<file path="config.mk">
export PLATFORM = ihp-sg13g2
export DESIGN_NAME = gl_fetch_stream
export DESIGN_NICKNAME = d
export VERILOG_FILES = /design/src/rtl/gl_fetch_stream.sv
export SDC_FILE = /design/constraint.sdc
export NUM_CORES = 1
export LEC_CHECK = 0
export BUFFER_PORTS_ARGS = -buffer_cell sg13g2_buf_2
export CAP_MARGIN = 25
export CORE_MARGIN = 20
export CORE_UTILIZATION = 40
export CTS_CLUSTER_DIAMETER = 200
export DETAILED_ROUTE_END_ITERATION = 16
export REMOVE_ABC_BUFFERS = 1
export SYNTH_ARGS = -nofsm -noshare
export SYNTH_HDL_FRONTEND = slang
export SYNTH_SLANG_ARGS = --single-unit
</file>
<file path="constraint.sdc">
create_clock -name clk -period 1.7 [get_ports clk]
set_clock_uncertainty 0.05 [all_clocks]
set_input_delay 0 -clock clk [delete_from_list [all_inputs] [get_ports clk]]
set_output_delay 0 -clock clk [all_outputs]
set_load 0.005 [all_outputs]
</file>
<file path="src/rtl/gl_fetch_stream.sv">
// Command-stream fetch: credit-limited BRAM reads, header/operand framing, prefetch FIFO to decode.
// Optional build macro GL_FETCH_SKIP_NOP_EN drops NOP (0x00) headers in the parser instead of delivering them.
module gl_fetch_stream #(
  parameter int                ADDR_W     = 32,
  parameter int                DATA_W     = 32,
  parameter logic [ADDR_W-1:0] TEXT_START = '0,
  parameter int                RD_LAT     = 1,
  parameter int                FIFO_DEPTH = 4
) (
  input  logic              clk,
  input  logic              reset,
  input  logic              start,
  input  logic              start_addr_sel,
  input  logic [ADDR_W-1:0] start_addr,
  output logic              mem_en,
  output logic [ADDR_W-1:0] mem_addr,
  input  logic [DATA_W-1:0] mem_rdata,
  output logic              cmd_valid,
  input  logic              cmd_ready,
  output logic [DATA_W-1:0] cmd_word,
  output logic              cmd_sop,
  output logic              cmd_eop,
  output logic [7:0]        cmd_len,
  output logic              busy,
  output logic              done
);

  localparam int PTR_W = $clog2(FIFO_DEPTH);
  localparam int CNT_W = $clog2(FIFO_DEPTH + 1);

  typedef enum logic [1:0] {
    S_IDLE  = 2'd0,
    S_RUN   = 2'd1,
    S_DRAIN = 2'd2,
    S_DONE  = 2'd3
  } state_t;

  typedef struct packed {
    logic [DATA_W-1:0] word;
    logic              sop;
    logic              eop;
    logic [7:0]        len;
  } entry_t;

  function automatic logic [7:0] hdr_len(input logic [7:0] op);
    case (op)
      8'h03, 8'h04:                      hdr_len = 8'd16;
      8'h11, 8'h13, 8'h16, 8'h17, 8'h18: hdr_len = 8'd68;
      8'h19:                             hdr_len = 8'd20;
      8'h1A:                             hdr_len = 8'd28;
      default:                           hdr_len = 8'd4;
    endcase
  endfunction

  state_t           state;
  entry_t           fifo_mem [FIFO_DEPTH];
  logic [PTR_W-1:0] wr_ptr, rd_ptr;
  logic [CNT_W-1:0] fifo_count, count_next, outstanding;
  logic [7:0]       remaining, rem_new, parse_len;
  logic [RD_LAT-1:0] vld_sr;
  logic             ret, is_hdr, end_hit, skip, push, pop, issue_next;
  logic [7:0]       opcode;

  // Parser, FIFO handshake and credit decision for the next issue slot.
  always_comb begin
    ret        = vld_sr[RD_LAT-1];
    opcode     = mem_rdata[7:0];
    is_hdr     = (remaining == 8'd0);
    parse_len  = 8'd0;
    rem_new    = remaining - 8'd1;
    if (is_hdr) begin
      parse_len = hdr_len(opcode);
      rem_new   = (hdr_len(opcode) >> 2) - 8'd1;
    end else begin
      parse_len = 8'd0;
    end
`ifdef GL_FETCH_SKIP_NOP_EN
    skip = is_hdr && (opcode == 8'h00);
`else
    skip = 1'b0;
`endif
    end_hit    = ret && is_hdr && (opcode == 8'hFF) && (state == S_RUN);
    push       = ret && (state == S_RUN) && !skip;
    pop        = cmd_valid && cmd_ready;
    count_next = fifo_count + CNT_W'(push) - CNT_W'(pop);
    issue_next = (state == S_RUN) && !end_hit &&
                 ((int'(outstanding) + int'(fifo_count)) < FIFO_DEPTH);
  end

  // Return tracker: a read issued with mem_en comes back RD_LAT cycles later.
  always_ff @(posedge clk) begin
    if (!reset) begin
      vld_sr <= '0;
    end else begin
      vld_sr[0] <= mem_en;
      for (int i = 1; i < RD_LAT; i++) vld_sr[i] <= vld_sr[i-1];
    end
  end

  // Prefetch FIFO storage and occupancy.
  always_ff @(posedge clk) begin
    if (!reset) begin
      wr_ptr     <= '0;
      rd_ptr     <= '0;
      fifo_count <= '0;
      cmd_valid  <= 1'b0;
      for (int i = 0; i < FIFO_DEPTH; i++) fifo_mem[i] <= '0;
    end else begin
      if (push) begin
        fifo_mem[wr_ptr] <= '{word: mem_rdata, sop: is_hdr, eop: (rem_new == 8'd0), len: parse_len};
        wr_ptr           <= wr_ptr + PTR_W'(1);
      end
      if (pop) rd_ptr <= rd_ptr + PTR_W'(1);
      fifo_count <= count_next;
      cmd_valid  <= (count_next != '0);
    end
  end

  assign cmd_word = fifo_mem[rd_ptr].word;
  assign cmd_sop  = fifo_mem[rd_ptr].sop;
  assign cmd_eop  = fifo_mem[rd_ptr].eop;
  assign cmd_len  = fifo_mem[rd_ptr].len;

  // Control FSM with read issue, outstanding count and frame tracking.
  always_ff @(posedge clk) begin
    if (!reset) begin
      state       <= S_IDLE;
      mem_en      <= 1'b0;
      mem_addr    <= TEXT_START;
      outstanding <= '0;
      remaining   <= 8'd0;
      busy        <= 1'b0;
      done        <= 1'b0;
    end else begin
      mem_en      <= issue_next;
      outstanding <= outstanding + CNT_W'(issue_next) - CNT_W'(ret);
      if (mem_en) mem_addr <= mem_addr + ADDR_W'(4);
      if (ret && (state == S_RUN)) remaining <= rem_new;
      case (state)
        S_IDLE, S_DONE: begin
          if (start) begin
            state       <= S_RUN;
            mem_addr    <= start_addr_sel ? start_addr : TEXT_START;
            outstanding <= '0;
            remaining   <= 8'd0;
            busy        <= 1'b1;
            done        <= 1'b0;
          end
        end
        S_RUN: begin
          if (end_hit) state <= S_DRAIN;
        end
        S_DRAIN: begin
          // Speculative reads past END still return; wait them out before DONE.
          if ((fifo_count == '0) && (outstanding == '0)) begin
            state <= S_DONE;
            busy  <= 1'b0;
            done  <= 1'b1;
          end
        end
        default: begin
          state <= S_IDLE;
          busy  <= 1'b0;
          done  <= 1'b0;
        end
      endcase
    end
  end

endmodule

</file>
==> reports/metrics.csv <==
stage;metric;value;unit
clocking;H-Tree Depth;2;
floorplan;num rows;56;
global_route;vias in the first global route;8670;
global_route;Total GRT Usage;7.39;%
sta;max-fanout violation count;0;
synth;cell taking the most area after synthesis;dfrbpq_1;
synth;gate count after technology mapping;981;
critical_path;Setup Crit Path Kind;reg2reg;
sta;# setup viols final;0;
power_and_ir_drop;PD cells;508;nW/um2
floorplan;die width;255;um
synth;share of the synthesized area in the top cell type;55.7;%
layout;Layout Utilization;52.6;%
global_route;largest net degree at the start of global routing;9;
synth;Synth area leaders;dfrbpq_1, mux4_1, o21ai_1;
hold_path;min-delay worst type;in2reg;
clocking;CTS buffer count;32;
synth;Post-Syn Area;18500;um2
route;Vias;8173;
route;routed length on Metal2;19600;um
sta;Period Utilization, post-route;93.3;%
global_route;Congestion Overflow GR;0;
synth;post-synthesis register bit count;211;
outcome;status;finished clean;
placed_design;dpl hpwl;28000;um
synth;Cell variety after synth;40;
critical_path;Worst Path Arrival;1720;ps
power_and_ir_drop;leakage power;1490;nW
placed_design;PortBufs;142;
floorplan;die footprint;65200;um2
critical_path;worst-path maximum fanout;7;
route;DRT antenna net count;0;
layout;Final Instance Count excl. Fillers;1457;
layout;Area Growth Syn to Fin;29.1;%
synth;mean post-synth cell area;18.9;um2
sta;Max Fclk;630;MHz
clocking;worst-skew pair later-pin latency;300;ps
route;DRT iter0 DRCs;339;
sta;relative slew slack;85.0;%
route;WL Metal3;16600;um
layout;number of diodes;0;
route;drc violations;0;
sta;fin crit period;1590;ps
sta;Max Transition Viols Final;0;
critical_path;Crit. End Element;flip-flop;
synth;ys flop type;dfrbpq_1;
floorplan;core area;45500;um2
clocking;Clock Sinks;211;
synth;sequential element share of the synthesized area;55.7;%
sta;Hold Slack;23.3;ps
floorplan;Top Ports;147;
layout;fin nets;1526;
placed_design;Placer Congestion;0.549;
route;WL final;36800;um
sta;final hold vios;0;
critical_path;crit start category;flip-flop;
global_route;initial antenna violation count;0;
global_route;first-pass GRT wire length;57900;um
floorplan;Starting Density;40.7;%
route;DR WL/cell;25.2;um
clocking;Worst-path clk slew;30;ps
route;Metal4 Wirelength;586;um
floorplan;Die Y;255;um
run;max cap viols;0;
critical_path;critical path required time;1840;ps
clocking;Root Buffer;buf_8;
clocking;clk buf depth;3;
clocking;CTS tree;built;
floorplan;Tap Count;0;
synth;synth warn;1;
sta;RSZ-0062 raised after global routing;no;
route;1st-pass router iterations;4;
placed_design;Placed Cells incl. Taps;1351;
route;vias per cell;5.61;
power_and_ir_drop;maximum VDD drop;9.82;mV
sta;worst slew pin tran;376;ps
layout;share of layout cells above drive strength 1;14.3;%
-- power by group --
group          switching (mW)  internal (mW)
registers              0.0830           6.88
clock network            1.42           2.68
logic                   0.420          0.683
total                    1.92           10.2
-- sequential cells by signal, indices dropped and copies added (netlist names), named ones only --
signal and cells:
state 2, mem_addr 32, remaining 8, cmd_valid 1, fifo_mem 152, ret 1, done 1, fifo_count 3
wr_ptr 2, rd_ptr 2, outstanding 3, mem_en 1, busy 1
-- what timing repair did --
action | 4_1_cts | 5_1_grt
setup buffers | 0 | 3
setup endpoints to repair | 0 | 12
hold endpoints to repair | 161 | 0
hold buffers | 69 | 0
gates resized for setup | 0 | 3
-- area by class of cell --
cell class / count / area (um2)
fill: 2483 / 21600
sequential: 211 / 10300
multi-input combinational: 595 / 6900
timing repair buffer: 322 / 3280
tie: 215 / 1560
clock buffer: 34 / 1430
inverter: 80 / 435
-- logic make-up (layout without fill, tap and decap cells) --
kind of cell | count (synthesis) | after routing | share of synthesized area [%]
buffers and inverters | 173 | 436 | 7.00
DFF | 211 | 211 | 55.7
xor gates and xnor gates | 42 | 42 | 3.29
AOI/OAI and AO/OA | 220 | 220 | 11.4
and+or+nand+nor | 290 | 290 | 14.3
other | 2 | 215 | 0.0783
muxes | 43 | 43 | 8.30
-- metal layers --
layer,up-vias,global-route usage [%],share of wire (%)
Metal5,-,0,0.033
Metal4,7,0.0668,1.6
Metal3,106,12.0,45
Metal2,3695,18.2,53
Metal1,4365,-,-
-- through the flow --
stage	power, mW	setup TNS, ps	area [um2]	setup WS, ps
6_report	12.2	0	23900	114
5_1_grt	12.5	0	23900	2.45
4_1_cts	12.2	0	23900	55.8
3_5_place_dp	8.02	0	21400	123
3_3_place_gp	8.01	0	21400	104
2_1_floorplan	7.77	-117140	19200	-1280
-- worst max-delay path, stage by stage (launching register included) --
cell and delay [ps]:
dfrbpq_1 220, nor2b_1 190, nand3b_1 160, buf_2 140
buf_2 120, a21oi_1 40, dlygate4sd3_1 380, a21oi_1 80
and2_1 90
-- path summary, 6_finish.rpt --
check / from / endpoint / slack, ps / cells past startpoint
min: start_addr_sel / mem_addr[2]$_SDFF_PN0_ / 20 / 4
max reg2reg: state[0]$_SDFFE_PN0P_ / mem_addr[12]$_SDFF_PN0_ / 110 / 8
min reg2reg: fifo_mem[1][21]$_SDFFCE_PN0P_ / fifo_mem[1][21]$_SDFFCE_PN0P_ / 230 / 2
max: state[0]$_SDFFE_PN0P_ / mem_addr[12]$_SDFF_PN0_ / 110 / 8
-- layout by cell type (no fill, tap or decap), types with 2 or more instances in the layout --
cell type,count
nor2b_1,5
xnor2_1,22
buf_4,4
nand2b_1,5
xor2_1,20
a21oi_1,25
buf_1,88
tiehi,211
dfrbpq_1,211
nand3_1,126
nor3_1,16
nand3b_1,7
inv_1,80
a21o_1,6
a22oi_1,37
or4_1,2
nand2_1,49
or2_1,3
tielo,4
buf_16,29
nor4_2,4
buf_2,161
buf_8,5
and3_1,2
nor2_1,29
a221oi_1,2
mux2_1,5
and2_1,20
or3_1,5
and4_1,2
mux4_1,38
o21ai_1,148
dlygate4sd3_1,69
nand4_1,10
-- synthesized netlist by cell type (3+ instances only) --
cell type	count
a21o_1	6
nand3_1	126
a22oi_1	37
and2_1	20
mux2_1	5
nor3_1	16
or2_1	3
nand2_1	49
dfrbpq_1	211
nand3b_1	7
nor2b_1	5
nand2b_1	5
nor4_2	4
inv_1	80
o21ai_1	148
nand4_1	10
xor2_1	20
mux4_1	38
a21oi_1	25
xnor2_1	22
buf_2	26
or3_1	5
buf_4	12
nor2_1	29
buf_1	53
(Power assumes the default switching activity.)
